Note: the PDK is modified. The flow below ran on IHP SG13G2 with a modified .lib file, in which the cells' delays, pin capacitances and power were randomly rescaled. The results are therefore not those of the original IHP SG13G2. The other PDK files (.lef, .gds, wire RC) are unchanged.

$ cat src/rtl/sr_frame_rx_pkg.sv
// Shared types and constants for the serial frame receiver.
// Parity support is enabled by defining SR_FRAME_RX_PARITY_EN.
package sr_frame_rx_pkg;

   localparam int STATE_W = 2;
   localparam logic IDLE_LVL = 1'b1;

   typedef enum logic [STATE_W-1:0] {
      S_IDLE = 2'd0,
      S_DATA = 2'd1,
      S_PAR  = 2'd2,
      S_STOP = 2'd3
   } state_e;

   function automatic int cnt_width(input int w);
      return (w <= 2) ? 1 : $clog2(w);
   endfunction

endpackage

$ cat src/rtl/sr_rx_shifter.sv
// Shift-in register, MSB first, with enable and async active-low clear.
// Built for sr_frame_rx (macro SR_FRAME_RX_PARITY_EN has no effect here).
module sr_rx_shifter #(
   parameter int WIDTH = 4
) (
   input  logic             clk_i,
   input  logic             rst_ni,
   input  logic             en_i,
   input  logic             d_i,
   output logic [WIDTH-1:0] q_o
);

   logic [WIDTH-1:0] sreg_q;
   logic [WIDTH-1:0] sreg_d;

   always_comb begin
      sreg_d = sreg_q;
      if (en_i) sreg_d = {sreg_q[WIDTH-2:0], d_i};
   end

   always_ff @(posedge clk_i or negedge rst_ni) begin
      if (!rst_ni) sreg_q <= '0;
      else         sreg_q <= sreg_d;
   end

   assign q_o = sreg_q;

endmodule

$ cat src/rtl/sr_frame_rx.sv
// Serial frame receiver: start, WIDTH data bits MSB first, stop.
// Define SR_FRAME_RX_PARITY_EN to expect an even-parity bit before stop.
module sr_frame_rx
   import sr_frame_rx_pkg::*;
#(
   parameter int WIDTH = 4
) (
   input  logic             Clk,
   input  logic             MR,
   input  logic             En,
   input  logic             Sin,
   input  logic             Ack,
   output logic [WIDTH-1:0] Q,
   output logic             Valid,
   output logic             Ferr,
   output logic             Ovr,
   output logic             Perr
);

   localparam int CW = cnt_width(WIDTH);

   state_e           state_q, state_d;
   logic [CW-1:0]    cnt_q, cnt_d;
   logic [WIDTH-1:0] q_q, q_d;
   logic             valid_q, valid_d;
   logic             ovr_q, ovr_d;
   logic             ferr_q, ferr_d;
   logic             shift_en;
   logic             frame_ok;
   logic [WIDTH-1:0] sreg;

`ifdef SR_FRAME_RX_PARITY_EN
   logic par_q, par_d;
   logic bad_q, bad_d;
   logic perr_q, perr_d;
   assign frame_ok = !bad_q;
   assign Perr     = perr_q;
`else
   assign frame_ok = 1'b1;
   assign Perr     = 1'b0;
`endif

   sr_rx_shifter #(.WIDTH(WIDTH)) u_shift (
      .clk_i  (Clk),
      .rst_ni (MR),
      .en_i   (shift_en),
      .d_i    (Sin),
      .q_o    (sreg)
   );

   always_comb begin
      state_d  = state_q;
      cnt_d    = cnt_q;
      shift_en = 1'b0;
`ifdef SR_FRAME_RX_PARITY_EN
      par_d    = par_q;
      bad_d    = bad_q;
      perr_d   = 1'b0;
`endif
      if (En) begin
         unique case (state_q)
            S_IDLE: begin
               if (Sin != IDLE_LVL) begin
                  state_d = S_DATA;
                  cnt_d   = '0;
`ifdef SR_FRAME_RX_PARITY_EN
                  par_d   = 1'b0;
                  bad_d   = 1'b0;
`endif
               end
            end
            S_DATA: begin
               shift_en = 1'b1;
               cnt_d    = cnt_q + 1'b1;
`ifdef SR_FRAME_RX_PARITY_EN
               par_d    = par_q ^ Sin;
`endif
               if (cnt_q == CW'(WIDTH - 1)) begin
                  cnt_d = '0;
`ifdef SR_FRAME_RX_PARITY_EN
                  state_d = S_PAR;
`else
                  state_d = S_STOP;
`endif
               end
            end
`ifdef SR_FRAME_RX_PARITY_EN
            S_PAR: begin
               state_d = S_STOP;
               bad_d   = par_q ^ Sin;
               perr_d  = par_q ^ Sin;
            end
`endif
            S_STOP:  state_d = S_IDLE;
            default: state_d = S_IDLE;
         endcase
      end
   end

   // Ack retires the held word; a completion on the same edge reloads it.
   always_comb begin
      q_d     = q_q;
      valid_d = valid_q;
      ovr_d   = ovr_q;
      ferr_d  = 1'b0;
      if (valid_q && Ack) begin
         valid_d = 1'b0;
         ovr_d   = 1'b0;
      end
      if (En && state_q == S_STOP) begin
         if (!Sin) begin
            ferr_d = 1'b1;
         end else if (frame_ok) begin
            if (!valid_q || Ack) begin
               q_d     = sreg;
               valid_d = 1'b1;
            end else begin
               ovr_d = 1'b1;
            end
         end
      end
   end

   always_ff @(posedge Clk or negedge MR) begin
      if (!MR) begin
         state_q <= S_IDLE;
         cnt_q   <= '0;
         q_q     <= '0;
         valid_q <= 1'b0;
         ovr_q   <= 1'b0;
         ferr_q  <= 1'b0;
`ifdef SR_FRAME_RX_PARITY_EN
         par_q   <= 1'b0;
         bad_q   <= 1'b0;
         perr_q  <= 1'b0;
`endif
      end else begin
         state_q <= state_d;
         cnt_q   <= cnt_d;
         q_q     <= q_d;
         valid_q <= valid_d;
         ovr_q   <= ovr_d;
         ferr_q  <= ferr_d;
`ifdef SR_FRAME_RX_PARITY_EN
         par_q   <= par_d;
         bad_q   <= bad_d;
         perr_q  <= perr_d;
`endif
      end
   end

   assign Q     = q_q;
   assign Valid = valid_q;
   assign Ovr   = ovr_q;
   assign Ferr  = ferr_q;

endmodule

$ cat config.mk
export PLATFORM = ihp-sg13g2
export DESIGN_NAME = sr_frame_rx
export DESIGN_NICKNAME = d
export VERILOG_FILES = /design/src/rtl/sr_frame_rx_pkg.sv /design/src/rtl/sr_rx_shifter.sv /design/src/rtl/sr_frame_rx.sv
export SDC_FILE = /design/constraint.sdc
export NUM_CORES = 1
export LEC_CHECK = 0
export ABC_AREA = 1
export BUFFER_PORTS_ARGS = -buffer_cell sg13g2_buf_2
export CAP_MARGIN = 20
export CORE_MARGIN = 20
export CORE_UTILIZATION = 32
export CTS_CLUSTER_SIZE = 4
export DETAILED_ROUTE_END_ITERATION = 16
export GPL_ROUTABILITY_DRIVEN = 0
export LIB_FILES = /design/modified/sg13g2_stdcell_typ_1p20V_25C.lib
export MAX_ROUTING_LAYER = Metal4
export PLACE_DENSITY_LB_ADDON = 0.08
export SLEW_MARGIN = 20
export SYNTH_ARGS = -nofsm -noshare
export SYNTH_HDL_FRONTEND = slang
export SYNTH_SLANG_ARGS = --single-unit
$ cat constraint.sdc
create_clock -name Clk -period 1.3 [get_ports Clk]
set_clock_uncertainty 0.05 [all_clocks]
set_input_delay 0.13 -clock Clk [delete_from_list [all_inputs] [get_ports Clk]]
set_output_delay 0.13 -clock Clk [all_outputs]
set_load 0.005 [all_outputs]
$ cat ihp-sg13g2_excerpts/config.mk
# From ihp-sg13g2/config.mk (excerpt)
# The design's config.mk overrides what is set with ?=.
export DONT_USE_CELLS += \
sg13g2_lgcp_1 \
sg13g2_sighold \
sg13g2_slgcp_1 \
sg13g2_dfrbp_2
export MIN_ROUTING_LAYER    ?= Metal2
export MAX_ROUTING_LAYER    ?= Metal5
$ cat ihp-sg13g2_excerpts/tech.lef
# From ihp-sg13g2/lef/sg13g2_tech.lef (excerpt)
LAYER Metal2
  TYPE ROUTING ;
  DIRECTION VERTICAL ;
  PITCH 0.48 ;
  WIDTH 0.20 ;
END Metal2
LAYER Metal3
  TYPE ROUTING ;
  DIRECTION HORIZONTAL ;
  PITCH 0.42 ;
  WIDTH 0.20 ;
END Metal3
LAYER Metal4
  TYPE ROUTING ;
  DIRECTION VERTICAL ;
  PITCH 0.48 ;
  WIDTH 0.20 ;
END Metal4
LAYER Metal5
  TYPE ROUTING ;
  DIRECTION HORIZONTAL ;
  PITCH 0.42 ;
  WIDTH 0.20 ;
END Metal5
# From ihp-sg13g2/lef/sg13g2_stdcell.lef (excerpt)
SITE CoreSite
  CLASS CORE ;
  SIZE 0.48 BY 3.78 ;
END CoreSite
$ cat ihp-sg13g2_excerpts/setRC.tcl
# From ihp-sg13g2/setRC.tcl (excerpt)
# kohm/um and pF/um, for estimates until the routed wires are extracted.
set_layer_rc -layer Metal2 -resistance 2.53519E-03 -capacitance 1.69121E-04
set_layer_rc -layer Metal3 -resistance 1.54329E-03 -capacitance 1.82832E-04
set_layer_rc -layer Metal4 -resistance 6.31424E-04 -capacitance 1.66454E-04
set_layer_rc -layer Metal5 -resistance 6.84051E-04 -capacitance 8.57431E-05
set_wire_rc -signal -resistance 2.07259E-03 -capacitance 1.73072E-04
set_wire_rc -clock -resistance 2.48603E-03 -capacitance 1.44812E-04
$ cat ihp-sg13g2_excerpts/modified/cells.lib
/* Modified .lib (not the original IHP SG13G2 values) */
/* Excerpt of the modified library that the flow read. It holds, for a selection of cell families,
   the type with the most total area after synthesis (run 1). It also covers part of the worst setup
   path after synthesis (run 1). Delay tables are given for some arcs of that path, cut to the rows
   and columns near its slews and loads. Of an arc's conditions, only those that set its delay on
   the path are kept. The other tables are samples, cut to their first index points. Everything else
   is left out. */
/* /design/modified/sg13g2_stdcell_typ_1p20V_25C.lib (modified) */
library (sg13g2_stdcell_typ_1p20V_25C) {
  delay_model : table_lookup;
  capacitive_load_unit (1,pf);
  leakage_power_unit : "1pW";
  time_unit : "1ns";
  voltage_unit : "1V";
  nom_voltage : 1.2;
  power_lut_template (POWER_7x7ds1) {
    variable_1 : input_transition_time;
    variable_2 : total_output_net_capacitance;
  }
  lu_table_template (TIMING_DELAY_7x7ds1) {
    variable_1 : input_net_transition;
    variable_2 : total_output_net_capacitance;
  }
  power_lut_template (passive_POWER_7x1ds1) {
    variable_1 : input_transition_time;
  }
  cell (sg13g2_a21oi_1) {
    area : 9.072;
    cell_leakage_power : 193.466;
    pin (Y) {
      direction : "output";
      function : "!((A1*A2)+B1)";
      max_capacitance : 0.3;
      timing () {
        related_pin : "B1";
        timing_sense : negative_unate;
        timing_type : combinational;
        when : "(A1 * !A2)";
        cell_fall (TIMING_DELAY_7x7ds1) {
          index_1 ("0.0186, 0.0966");
          index_2 ("0.001, 0.0234, 0.039");
          values ( \
            "0.0262681, 0.0877367, 0.128714", \
            "0.0519772, 0.142217, 0.186773" \
          );
        }
      }
      internal_power () {
        related_pin : "B1";
        rise_power (POWER_7x7ds1) {
          index_1 ("0.0186, 0.0966");
          index_2 ("0.001, 0.0234");
          values ( \
            "0.00138901, 0.00166615", \
            "0.00135219, 0.00151201" \
          );
        }
      }
    }
    pin (A1) {
      direction : "input";
      capacitance : 0.00235086;
    }
    pin (A2) {
      direction : "input";
      capacitance : 0.0023786;
    }
    pin (B1) {
      direction : "input";
      capacitance : 0.00224507;
    }
  }
  cell (sg13g2_and4_1) {
    area : 14.5152;
    cell_leakage_power : 232.421;
    pin (X) {
      direction : "output";
      function : "(A*B*C*D)";
      max_capacitance : 0.3;
      timing () {
        related_pin : "A";
        timing_sense : positive_unate;
        timing_type : combinational;
        cell_rise (TIMING_DELAY_7x7ds1) {
          index_1 ("0.0186, 0.0966, 0.174");
          index_2 ("0.001, 0.0234");
          values ( \
            "0.0989912, 0.171086", \
            "0.125158, 0.197849", \
            "0.14653, 0.220019" \
          );
        }
      }
      internal_power () {
        related_pin : "D";
        rise_power (POWER_7x7ds1) {
          index_1 ("0.0186, 0.0966, 0.174");
          index_2 ("0.001, 0.0234");
          values ( \
            "0.0111679, 0.0114307", \
            "0.0109508, 0.0112812", \
            "0.0109455, 0.0111422" \
          );
        }
      }
    }
    pin (A) {
      direction : "input";
      capacitance : 0.00184842;
    }
    pin (B) {
      direction : "input";
      capacitance : 0.00194672;
    }
    pin (C) {
      direction : "input";
      capacitance : 0.00194313;
    }
    pin (D) {
      direction : "input";
      capacitance : 0.00194934;
    }
  }
  cell (sg13g2_buf_2) {
    area : 9.072;
    cell_leakage_power : 161.575;
    pin (X) {
      direction : "output";
      function : "A";
      max_capacitance : 0.6;
      timing () {
        related_pin : "A";
        timing_sense : positive_unate;
        timing_type : combinational;
        cell_rise (TIMING_DELAY_7x7ds1) {
          index_1 ("0.0186, 0.0966, 0.174");
          index_2 ("0.001, 0.0468, 0.078");
          values ( \
            "0.0661606, 0.148918, 0.200561", \
            "0.11034, 0.194373, 0.245959", \
            "0.138925, 0.224706, 0.276371" \
          );
        }
      }
    }
    pin (A) {
      direction : "input";
      capacitance : 0.00222637;
    }
  }
  cell (sg13g2_dfrbpq_1) {
    area : 48.9888;
    cell_leakage_power : 479.885;
    pin (Q) {
      direction : "output";
      function : "IQ";
      max_capacitance : 0.3;
      timing () {
        related_pin : "CLK";
        timing_sense : non_unate;
        timing_type : rising_edge;
        cell_rise (TIMING_DELAY_7x7ds1) {
          index_1 ("0.0186, 0.0966, 0.174");
          index_2 ("0.001, 0.0234");
          values ( \
            "0.151623, 0.214909", \
            "0.188067, 0.251911", \
            "0.212965, 0.276693" \
          );
        }
      }
    }
    pin (CLK) {
      direction : "input";
      capacitance : 0.00243732;
      internal_power () {
        rise_power (passive_POWER_7x1ds1) {
          index_1 ("0.0186, 0.0966, 0.174");
          values ( \
            "0.00894791, 0.00863501, 0.00865639" \
          );
        }
      }
    }
    pin (D) {
      direction : "input";
      capacitance : 0.00124927;
    }
    pin (RESET_B) {
      direction : "input";
      capacitance : 0.00447626;
    }
    ff (IQ,IQN) {
      clear : "RESET_B'";
      clocked_on : "CLK";
      next_state : "D";
    }
  }
  cell (sg13g2_inv_1) {
    area : 5.4432;
    cell_leakage_power : 57.3329;
    pin (Y) {
      direction : "output";
      function : "!(A)";
      max_capacitance : 0.3;
    }
    pin (A) {
      direction : "input";
      capacitance : 0.00243733;
    }
  }
  cell (sg13g2_inv_4) {
    area : 10.8864;
    pin (Y) {
      direction : "output";
      function : "!(A)";
      max_capacitance : 1.2;
      timing () {
        related_pin : "A";
        timing_sense : negative_unate;
        timing_type : combinational;
        cell_fall (TIMING_DELAY_7x7ds1) {
          index_1 ("0.0186, 0.0966");
          index_2 ("0.001, 0.0936");
          values ( \
            "0.0178911, 0.0793257", \
            "0.0351783, 0.129445" \
          );
        }
      }
    }
    pin (A) {
      direction : "input";
      capacitance : 0.00953793;
    }
  }
  cell (sg13g2_nand2_1) {
    area : 7.2576;
    cell_leakage_power : 149.492;
    pin (Y) {
      direction : "output";
      function : "!(A*B)";
      max_capacitance : 0.3;
    }
    pin (A) {
      direction : "input";
      capacitance : 0.00256848;
    }
    pin (B) {
      direction : "input";
      capacitance : 0.00265053;
    }
  }
  cell (sg13g2_nand2_2) {
    area : 10.8864;
    pin (Y) {
      direction : "output";
      function : "!(A*B)";
      max_capacitance : 0.6;
      timing () {
        related_pin : "A";
        timing_sense : negative_unate;
        timing_type : combinational;
        cell_fall (TIMING_DELAY_7x7ds1) {
          index_1 ("0.0186, 0.0966");
          index_2 ("0.001, 0.0468, 0.078");
          values ( \
            "0.0391402, 0.181167, 0.274929", \
            "0.0686165, 0.239538, 0.334439" \
          );
        }
      }
    }
    pin (A) {
      direction : "input";
      capacitance : 0.00497654;
    }
    pin (B) {
      direction : "input";
      capacitance : 0.00508469;
    }
  }
  cell (sg13g2_nor2_2) {
    area : 10.8864;
    cell_leakage_power : 177.471;
    pin (Y) {
      direction : "output";
      function : "!(A+B)";
      max_capacitance : 0.3;
      timing () {
        related_pin : "B";
        timing_sense : negative_unate;
        timing_type : combinational;
        cell_rise (TIMING_DELAY_7x7ds1) {
          index_1 ("0.0186, 0.0966, 0.174");
          index_2 ("0.001, 0.0234");
          values ( \
            "0.0431747, 0.138051", \
            "0.071703, 0.185206", \
            "0.0863829, 0.224642" \
          );
        }
      }
    }
    pin (A) {
      direction : "input";
      capacitance : 0.00487479;
    }
    pin (B) {
      direction : "input";
      capacitance : 0.00470763;
    }
  }
  cell (sg13g2_o21ai_1) {
    area : 9.072;
    cell_leakage_power : 187.427;
    pin (Y) {
      direction : "output";
      function : "!((A1+A2)*B1)";
      max_capacitance : 0.3;
      timing () {
        related_pin : "A1";
        timing_sense : negative_unate;
        timing_type : combinational;
        cell_rise (TIMING_DELAY_7x7ds1) {
          index_1 ("0.0186, 0.0966");
          index_2 ("0.001, 0.0234, 0.039");
          values ( \
            "0.0768677, 0.257171, 0.380632", \
            "0.109651, 0.294437, 0.418223" \
          );
        }
      }
    }
    pin (A1) {
      direction : "input";
      capacitance : 0.00259609;
    }
    pin (A2) {
      direction : "input";
      capacitance : 0.00257226;
    }
    pin (B1) {
      direction : "input";
      capacitance : 0.00247142;
    }
  }
  cell (sg13g2_or2_1) {
    area : 9.072;
    cell_leakage_power : 212.556;
    pin (X) {
      direction : "output";
      function : "(A+B)";
      max_capacitance : 0.3;
      timing () {
        related_pin : "A";
        timing_sense : positive_unate;
        timing_type : combinational;
        cell_rise (TIMING_DELAY_7x7ds1) {
          index_1 ("0.0186, 0.0966, 0.174");
          index_2 ("0.001, 0.0234");
          values ( \
            "0.0445297, 0.0966494", \
            "0.073889, 0.126422", \
            "0.0928226, 0.146043" \
          );
        }
      }
    }
    pin (A) {
      direction : "input";
      capacitance : 0.00185156;
    }
    pin (B) {
      direction : "input";
      capacitance : 0.00172284;
    }
  }
  cell (sg13g2_tielo) {
    area : 7.2576;
    cell_leakage_power : 59.005;
    pin (L_LO) {
      direction : "output";
      function : "0";
    }
  }
}
Results with the modified .lib:
# Use of the excerpt's cells after synthesis (run 1)
[synth_cells_by_type] cell_type="dfrbpq_1" n=15 area_um2=734.8
[synth_cells_by_type] cell_type="and4_1" n=5 area_um2=72.6
[synth_cells_by_type] cell_type="a21oi_1" n=7 area_um2=63.5
[synth_cells_by_type] cell_type="o21ai_1" n=7 area_um2=63.5
[synth_cells_by_type] cell_type="inv_1" n=11 area_um2=59.9
[synth_cells_by_type] cell_type="nand2_1" n=8 area_um2=58.1
[synth_cells_by_type] cell_type="or2_1" n=4 area_um2=36.3
[synth_cells_by_type] cell_type="nand2_2" n=2 area_um2=21.8
[synth_cells_by_type] cell_type="nor2_2" n=2 area_um2=21.8
[synth_cells_by_type] cell_type="inv_4" n=1 area_um2=10.9
[synth_cells_by_type] cell_type="buf_2" n=1 area_um2=9.1
[synth_cells_by_type] cell_type="tielo" n=1 area_um2=7.3
[synth_cells_by_type] cell_type="types not in the excerpt (6)" n=8 area_um2=76.2
[synth_cells_by_type] cell_type="total" n=72 area_um2=1235.6

# Worst setup path after synthesis (run 1), arc by arc
# No wires, ideal clock.
[synth_path_start] path_type="register to register" launch_clock_arrival_ns=0.0000
[synth_arcs] cell_type="dfrbpq_1" arc="CLK -> Q" edge_in_out="rise -> rise" input_transition_ns=0.0000 fanout=3 output_load_pF=0.0137 arc_delay_ns=0.1787
[synth_arcs] cell_type="inv_4" arc="A -> Y" edge_in_out="rise -> fall" input_transition_ns=0.0638 fanout=3 output_load_pF=0.0095 arc_delay_ns=0.0353
[synth_arcs] cell_type="nor2_2" arc="B -> Y" edge_in_out="fall -> rise" input_transition_ns=0.0233 fanout=3 output_load_pF=0.0098 arc_delay_ns=0.0828
[synth_arcs] cell_type="nand2_2" arc="A -> Y" edge_in_out="rise -> fall" input_transition_ns=0.0833 fanout=9 output_load_pF=0.0242 arc_delay_ns=0.1478
[synth_arcs] cell_type="nor2_2" arc="B -> Y" edge_in_out="fall -> rise" input_transition_ns=0.1278 fanout=1 output_load_pF=0.0023 arc_delay_ns=0.0848
[synth_arcs] cell_type="a21oi_1" arc="B1 -> Y" edge_in_out="rise -> fall" input_transition_ns=0.0664 fanout=1 output_load_pF=0.0013 arc_delay_ns=0.0429
[synth_capture] t_arrival_ns=0.5723 required_time_ns=1.1276 path_slack_ns=0.5553

Results with the modified .lib:
==> results.yml, run 1 <==
setup_path:
  arrival_ps: 970
  crit_slowest_cell: "dfrbpq_1"
  reg2reg_depth: 6
  critPathLaunchType: "register"
  path_max_fanout: 6
  crit_cells: 6
  critPathMaxStageDelay_ps: 220
  path_class: "reg2reg"
  worstPathRequired_ps: 1350
  critical-path-top-delay-family: "simple AND/OR/NAND/NOR gates"
  path_common_cell: "nor2_2"
  end_kind: "register"
  critPathBufInv: 2
  path_cells: "inv_4 -> nor2_2 -> nand2_2 -> buf_1 -> nor2_2 -> a21oi_1"
sta:
  period_minus_slack_ps: 921
  drv_fanout: 0
  max_freq_mhz: 1090
  setup_tns_ps: 0
  slew_headroom_pct: 90.9
  rsz0062_at_grt: "false"
  min_period_over_period_pct: 70.9
  tightest_slew_ps: 227
  finalHoldViolCount: 0
  setup_viol: 0
  maxSlewViolCount: 0
die:
  die-area_um2: 10400
  rows: 15
  start_util_pct: 35.2
  core_area_um2: 3510
  die_h_um: 102
  tapCellCount: 0
  die_w_um: 102
  ios: 13
cells_and_area:
  ff_latch_area_um2: 735
  drive_gt1_share_pct: 23.1
  final_cell_area_um2: 1400
  fillers: 235
  num_antenna_cells: 0
  multi_input_area_um2: 406
  nNetsFinal: 97
  synthToLayoutAreaGrowth_pct: 13.2
placement:
  dp_hpwl_mm: 1.47
  port_buffers: 11
  place_area_um2: 1350
synthesis:
  synthTopCellsByCount: "15 x dfrbpq_1, 11 x inv_1, 8 x nand2_1"
  ys_seq_elements: 15
  ys_warn_count: 1
  synth.avg_cell_area_um2: 17.2
  syn_area_um2: 1240
  synth_nets: 77
  synth_area_leader_cell: "dfrbpq_1"
  synth_top_cells_by_area: "dfrbpq_1 59%, and4_1 5.9%, a21oi_1 5.1%, o21ai_1 5.1%, inv_1 4.8%"
  yosys.area.top_type_share_pct: 59.5
  synth_seq_area_share_pct: 59.5
  synth.distinct_cells: 18
  synth_cells: 72
  yosysMostFrequentCell: "dfrbpq_1"
  ys.flop_type: "dfrbpq_1"
route:
  vias: 506
  wl_per_cell_um: 21.3
  wl_metal3_um: 868
  drt_iter0_drc: 23
  drt_first_pass_iters: 3
  drc: 0
  highest-signal-layer: "Metal4"
  routed_wl_mm: 1.93
  metal4_length_um: 2
  drt-vias-per-instance: 5.56
  wl_metal2_mm: 1.06
  ant_nets: 0
hold_path:
  hold_depth: 2
  worst_hold_path_type: "in2reg"
global_route:
  grt_pass1_vias: 549
  antenna_found_initial: 0
  grt_max_degree: 8
  grt_usage_pct: 4.37
  grt_pass1_wl_mm: 3.32
  grt-ovfl-total: 0
clocking:
  clk_latency_ps: 220
  cts_tree: "built"
  cts_num_sinks: 15
  clk_path_buf_depth: 2
  postCtsSetupRepairBufs: 0
  cts.hold.buffers_added: 0
  ctsHtreeMaxLevel: 2
  clk_pin_slew_ps: 60
  cts_buffers: 5
  cts_resized: 0
  cts_root_buf: "buf_2"
pwr:
  p_int_w: 0.000790
  swShare_pct: 21.3
  p_clk_share_pct: 16.9
  seq_power_share_pct: 68.5
  peakVddDrop_uv: 2300
  power.density_nw_per_um2: 718
  power.leakage_nw: 139
  switchingPower_w: 0.000214
  power_frac_comb_pct: 14.5
status:
  status: "finished, final reports clean"
run:
  drv_cap: 0
cell usage in the layout (no fill, tap or decap):
cell / synthesis / final
and2_1: 2 / 2
nor2_2: 2 / 2
o21ai_1: 7 / 7
a22oi_1: 1 / 1
buf_1: 1 / 4
inv_1: 11 / 12
and3_1: 1 / 1
nor2b_1: 1 / 1
nand2_1: 8 / 8
a21oi_1: 7 / 7
dfrbpq_1: 15 / 15
buf_2: 1 / 16
and4_1: 5 / 5
nand2_2: 2 / 2
tielo: 1 / 1
nand2b_1: 2 / 2
or2_1: 4 / 4
inv_4: 1 / 1
path summary, 6_finish.rpt:
kind                                   startpoint                          to  slack, ps
setup / recovery           state_q[0]$_DFFE_PN0P_  u_shift.q_o[2]$_DFFE_PN0P_        380
hold / removal                                 En      state_q[0]$_DFFE_PN0P_         50
setup reg to reg           state_q[0]$_DFFE_PN0P_  u_shift.q_o[2]$_DFFE_PN0P_        380
hold reg to reg                     Ovr$_DFF_PN0_               Ovr$_DFF_PN0_        250
max in group asynchronous                      MR  u_shift.q_o[2]$_DFFE_PN0P_        810
min in group asynchronous                      MR        cnt_q[0]$_DFFE_PN0P_         80
per-stage QoR:
step           total power (W)  hold WS (ps)  util [%]  cells  setup WS [ps]
3_5_place_dp          0.000848           245      38.4     85            413
4_1_cts                0.00102          40.7      39.8     91            385
2_1_floorplan         0.000764           158         -     72            555
3_3_place_gp          0.000850           233      38.4     85            422
6_report               0.00100          53.2      39.8     91            379
5_1_grt                0.00108          31.0      39.8     91            268
power by group through the flow:
stage          clock network, W  logic [W]  registers (W)
6_report               0.000170   0.000146       0.000688
4_1_cts                0.000178   0.000152       0.000691
2_1_floorplan                 0  0.0000738       0.000690
5_1_grt                0.000207   0.000177       0.000699
3_3_place_gp                  0   0.000153       0.000697
3_5_place_dp                  0   0.000151       0.000697
routing by layer:
layer,vias to the layer above,track usage [%]
Metal5,-,-
Metal4,0,0
Metal1,280,-
Metal2,224,8.23
Metal3,2,4.75
kinds of logic after synthesis:
logic type	Yosys count	synth area share (%)
AND/OR/NAND/NOR	27	21.7
flip-flops	15	59.5
AO/OA/AOI/OAI	15	11.2
other	1	0.587
buffers and inverters	14	7.05
sequential cells by signal, summed over array words and instances (netlist names):
register	flops
Valid	1
state_q	2
u_shift.q_o	4
Ferr	1
cnt_q	2
Ovr	1
Q	4
layout make-up:
| cell class | instances | area share, % |
|---|---|---|
| clock buffer | 5 | 3.24 |
| multi-input combinational | 42 | 29.1 |
| inverter | 12 | 5.06 |
| sequential | 15 | 52.5 |
| clock inverter | 1 | 0.389 |
| tie | 1 | 0.519 |
| timing repair buffer | 15 | 9.21 |
Power figures use the tool's default switching activity.
==> run 2: changes to the inputs <==
- ABC_AREA: 1 -> 0
- CORE_AREA: default -> 20 20 83 86
- CORE_MARGIN: 20 -> default
- CORE_UTILIZATION: 32 -> default
- DIE_AREA: default -> 0 0 103 106
- clock period: 1.3 -> 0.8 ns (I/O delays scaled with it)
Results with the modified .lib:
==> results.yml, run 2 <==
setup_path:
  path_max_fanout: 5
  critPathLaunchType: "register"
  worstPathRequired_ps: 840
  critical-path-top-delay-family: "simple AND/OR/NAND/NOR gates"
  r2r_setup_slack_ps: -30
  crit_slowest_cell: "mux2_1"
  path_cells: "nor2b_2 -> nand2_2 -> mux2_1"
  critPathBufInv: 0
  end_kind: "register"
  path_class: "reg2reg"
  critPathMaxStageDelay_ps: 220
  arrival_ps: 870
synthesis:
  ys_seq_elements: 15
  ys_warn_count: 1
  synth_area_leader_cell: "dfrbpq_1"
  synth_cells: 51
  synth_nets: 56
  ys.flop_type: "dfrbpq_1"
  yosysMostFrequentCell: "dfrbpq_1"
  synthTopCellsByCount: "15 x dfrbpq_1, 8 x mux2_1, 5 x o21ai_1"
  synth.avg_cell_area_um2: 22.3
  yosys.area.top_type_share_pct: 64.7
  synth.distinct_cells: 18
  syn_area_um2: 1140
  synth_seq_area_share_pct: 64.7
  synth_top_cells_by_area: "dfrbpq_1 65%, mux2_1 13%, o21ai_1 4.0%, nand2b_1 3.2%, a21oi_1 2.4%"
placement:
  pre_cts_ws_ps: -82.6
  place_area_um2: 1320
  dp_hpwl_mm: 1.45
  port_buffers: 11
  place_inst: 73
sta:
  drv_fanout: 0
  min_period_over_period_pct: 104
  finalHoldViolCount: 0
  max_freq_mhz: 1200
  period_minus_slack_ps: 830
  slew_headroom_pct: 94.0
  layout_setup_ws_ps: -30.1
  rsz0062_at_grt: "true"
  tightest_slew_ps: 149
  maxSlewViolCount: 0
  setup_viol: 9
cells_and_area:
  num_antenna_cells: 0
  final_cell_area_um2: 1420
  final_cell_mix: "17 x buf_2, 14 x buf_1, 13 x dfrbpq_1, 8 x mux2_1, 5 x o21ai_1"
  fin_cells: 82
  fillers: 250
  utilization_pct: 37.6
  layout_commonest_cell: "buf_2"
  synthToLayoutAreaGrowth_pct: 25.1
  drive_gt1_share_pct: 30.5
  nNetsFinal: 87
clocking:
  cts_num_sinks: 15
  clk_pin_slew_ps: 50
  clk_path_buf_depth: 2
  clk_latency_ps: 210
  cts_root_buf: "buf_2"
  ctsHtreeMaxLevel: 2
  cts.hold.buffers_added: 0
  cts_buffers: 5
  cts_tree: "built"
pwr:
  peakVddDrop_uv: 5350
  power.leakage_nw: 157
  power.density_nw_per_um2: 1480
route:
  wl_metal3_um: 908
  routed_wl_mm: 1.95
  drt_first_pass_iters: 4
  vias: 436
  ant_nets: 0
  metal4_length_um: 5
  wl_metal2_mm: 1.03
  drt_iter0_drc: 8
  drc: 0
  wl_per_cell_um: 23.7
  drt-vias-per-instance: 5.32
global_route:
  antenna_found_initial: 0
  grt_max_degree: 9
  grt_usage_pct: 3.83
  grt-busiest-layer: "Metal2"
  grt.metal2_usage_pct: 6.53
  gr-usage-metal4_pct: 0
  grt_pass1_wl_mm: 2.97
  grt_pass1_vias: 487
  grtUsagemetal3_pct: 4.64
  grt-ovfl-total: 0
die:
  core_area_um2: 3770
  start_util_pct: 30.1
  die_w_um: 103
  die-area_um2: 10900
  rows: 16
  die_h_um: 106
  tapCellCount: 0
  ios: 13
hold_path:
  worst_hold_path_type: "in2reg"
status:
  status: "finished with violations"
  violations: "setup timing"
run:
  drv_cap: 0
[run 2: changes by cell type in the layout (fill, tap and decap cells not counted), sizes merged, moves of 4 or more]
| cell | before | now |
|---|---|---|
| a21oi | 7 | 3 |
| and4 | 5 | 1 |
| buf | 20 | 32 |
| inv | 13 | 3 |
| mux2 | 0 | 8 |
| nand2 | 10 | 1 |
| or2 | 4 | 0 |
[run 2: logic make-up after synthesis]
| kind of cell | share of synthesized area (%) |
|---|---|
| other | 0.639 |
| buffers and inverters | 2.40 |
| flip-flops | 64.7 |
| AND/OR/NAND/NOR | 12.1 |
| multiplexers | 12.8 |
| AO/OA/AOI/OAI | 7.35 |
[run 2: repair_timing]
item                                    CTS  global route
cloned                                    0             0
pin swaps                                 2             4
setup buffers                             1             1
resized for setup                         3             2
endpoints found under the setup margin   10            12
hold endpoints to repair                  0             0
[run 2: worst paths after layout]
kind,startpoint,to,cells after the start
setup reg to reg,state_q[1]$_DFFE_PN0P_,u_shift.q_o[2]$_DFFE_PN0P_,3
hold reg to reg,Ovr$_DFF_PN0_,Ovr$_DFF_PN0_,2
setup / recovery,state_q[1]$_DFFE_PN0P_,u_shift.q_o[2]$_DFFE_PN0P_,3
max in group asynchronous,MR,u_shift.q_o[2]$_DFFE_PN0P_,2
min in group asynchronous,MR,Ferr$_DFF_PN0_,1
hold / removal,Ack,Ovr$_DFF_PN0_,3
[run 2: through the flow]
| step | setup TNS (ps) | total power, W | hold WS, ps |
|---|---|---|---|
| after floorplan | -205 | 0.00155 | 93.2 |
| after global placement | -633 | 0.00177 | 227 |
| after detailed placement | -605 | 0.00177 | 230 |
| after CTS | -346 | 0.00212 | 44.5 |
| after global routing | -714 | 0.00222 | 52.3 |
| final | -210 | 0.00210 | 53.5 |
[run 2: layout make-up]
class | count | area (um2) | area share, %
multi-input cells | 31 | 379 | 26.7
clock inverters | 1 | 5.44 | 0.383
clock buffers | 6 | 52.6 | 3.70
tie cells | 1 | 7.26 | 0.511
inverters | 2 | 10.9 | 0.766
flip-flops and latches | 15 | 738 | 52.0
repair buffers | 26 | 227 | 16.0
[run 2: metal layers]
layer | part of all wire [%] | vias up
Metal1 | - | 247
Metal2 | 53 | 187
Metal3 | 47 | 2
Metal4 | 0.26 | 0
Metal5 | 0 | -
[run 2: worst register-to-register path: cells and delay by family, from the launching register on]
family	cells	stage delay [ps]
mux	1	220
simple gates	2	250
flops	1	200
[run 2: power by group]
group | internal, W | total, W | switching [W]
combinational | 0.000293 | 0.000495 | 0.000203
clock | 0.000132 | 0.000292 | 0.000160
sequential | 0.00119 | 0.00131 | 0.000124
==> run 3: changes to the inputs <==
- SETUP_SLACK_MARGIN: default -> 0.1
Results with the modified .lib:
==> results.yml, run 3 (synthesis results as in run 2) <==
die:
  core_area_um2: 3770
  rows: 16
  die_w_um: 103
  tapCellCount: 0
  die-area_um2: 10900
  ios: 13
  die_h_um: 106
  start_util_pct: 30.1
route:
  ant_nets: 0
  drc: 0
  drt_iter0_drc: 10
  vias: 452
  metal4_length_um: 0
  drt_first_pass_iters: 3
  wl_metal3_um: 948
  routed_wl_mm: 1.91
  wl_metal2_um: 959
  wl_per_cell_um: 22.7
  drt-vias-per-instance: 5.38
sta:
  rsz0062_at_grt: "true"
  max_freq_mhz: 1220
  tightest_slew_ps: 160
  maxSlewViolCount: 0
  drv_fanout: 0
  finalHoldViolCount: 0
  setup_viol: 9
  holdWs_ps: 46.6
  min_period_over_period_pct: 103
  slew_headroom_pct: 93.6
  layout_setup_ws_ps: -22.2
  period_minus_slack_ps: 822
clocking:
  cts.hold.buffers_added: 0
  cts_num_sinks: 15
  ctsHtreeMaxLevel: 2
  clk_path_buf_depth: 2
  cts_root_buf: "buf_2"
  clk_pin_slew_ps: 60
  clk_latency_ps: 210
  cts_tree: "built"
  cts_buffers: 5
global_route:
  grt_pass1_wl_mm: 2.99
  grt_max_degree: 9
  grt_usage_pct: 3.84
  grt_pass1_vias: 489
  grt-ovfl-total: 0
  antenna_found_initial: 0
setup_path:
  path_class: "reg2reg"
  critPathLaunchType: "register"
  path_max_fanout: 4
  worstPathRequired_ps: 850
  end_kind: "register"
  r2r_setup_slack_ps: -20
  arrival_ps: 870
run:
  drv_cap: 0
cells_and_area:
  final_cell_mix: "18 x buf_2, 13 x buf_1, 12 x dfrbpq_1, 8 x mux2_1, 5 x o21ai_1"
  layout_commonest_cell: "buf_2"
  num_antenna_cells: 0
  utilization_pct: 39.0
  nNetsFinal: 88
  drive_gt1_share_pct: 34.5
  final_cell_area_um2: 1470
  synthToLayoutAreaGrowth_pct: 29.6
pwr:
  peakVddDrop_uv: 7950
  power.density_nw_per_um2: 1450
  power.leakage_nw: 157
  finalPower_w: 0.00214
status:
  violations: "setup timing"
  status: "finished with violations"
hold_path:
  worst_hold_path_type: "in2reg"
placement:
  port_buffers: 11
  place_area_um2: 1320
  dp_hpwl_mm: 1.40
==> run 3: cell types whose count changed in the layout (fill, tap and decap cells not counted), sizes merged <==
cell  change
buf       +2
==> run 3: layout make-up <==
type | count | area, um2
Clock buffer | 7 | 59.9
Clock inverter | 1 | 5.44
Fill cell | 240 | 2300
Inverter | 2 | 10.9
Multi-Input combinational cell | 31 | 379
Sequential cell | 15 | 740
Tie cell | 1 | 7.26
Timing Repair Buffer | 27 | 269
==> run 3: worst paths after layout <==
path / startpoint / endpoint / cells after the start
worst min-delay path: Ack / Ovr$_DFF_PN0_ / 3
min in group asynchronous: MR / Valid$_DFF_PN0_ / 1
worst min register to register: Ovr$_DFF_PN0_ / Ovr$_DFF_PN0_ / 2
worst max register to register: state_q[1]$_DFFE_PN0P_ / Q[3]$_DFFE_PN0P_ / 3
worst max-delay path: state_q[1]$_DFFE_PN0P_ / Q[3]$_DFFE_PN0P_ / 3
max in group asynchronous: MR / cnt_q[1]$_DFFE_PN0P_ / 2
==> run 3: power breakdown <==
group | total, W | internal [W] | switching, W
Combinational | 0.000523 | 0.000315 | 0.000208
Sequential | 0.00131 | 0.00119 | 0.000127
Clock | 0.000297 | 0.000145 | 0.000152
==> run 3: per-stage QoR <==
step | std cells | TNS (ps) | setup slack, ps
finish | 84 | -111 | -22.2
global route | 84 | -650 | -78.3
CTS | 82 | -188 | -26.5
detailed placement | 73 | -641 | -91.8
global placement | 73 | -797 | -121
floorplan | 51 | -205 | -51.3
==> run 3: critical path: stages, from the launching register on <==
cell and delay, ps:
dfrbpq_2 190, and4_1 130, and2_2 120, mux2_1 220
==> run 3: routing by layer <==
metal,vias up,share of wire (%),GRT usage [%]
Metal3,0,50,4.90
Metal5,-,0,-
Metal2,201,50,6.21
Metal4,0,0,0
Metal1,251,-,-
==> run 3: what timing repair did <==
item / in CTS / in global routing
setup buffers: 1 / 2
endpoints found under the setup margin: 13 / 15
cloned: 0 / 0
pin swaps: 5 / 2
gates resized for setup: 5 / 5
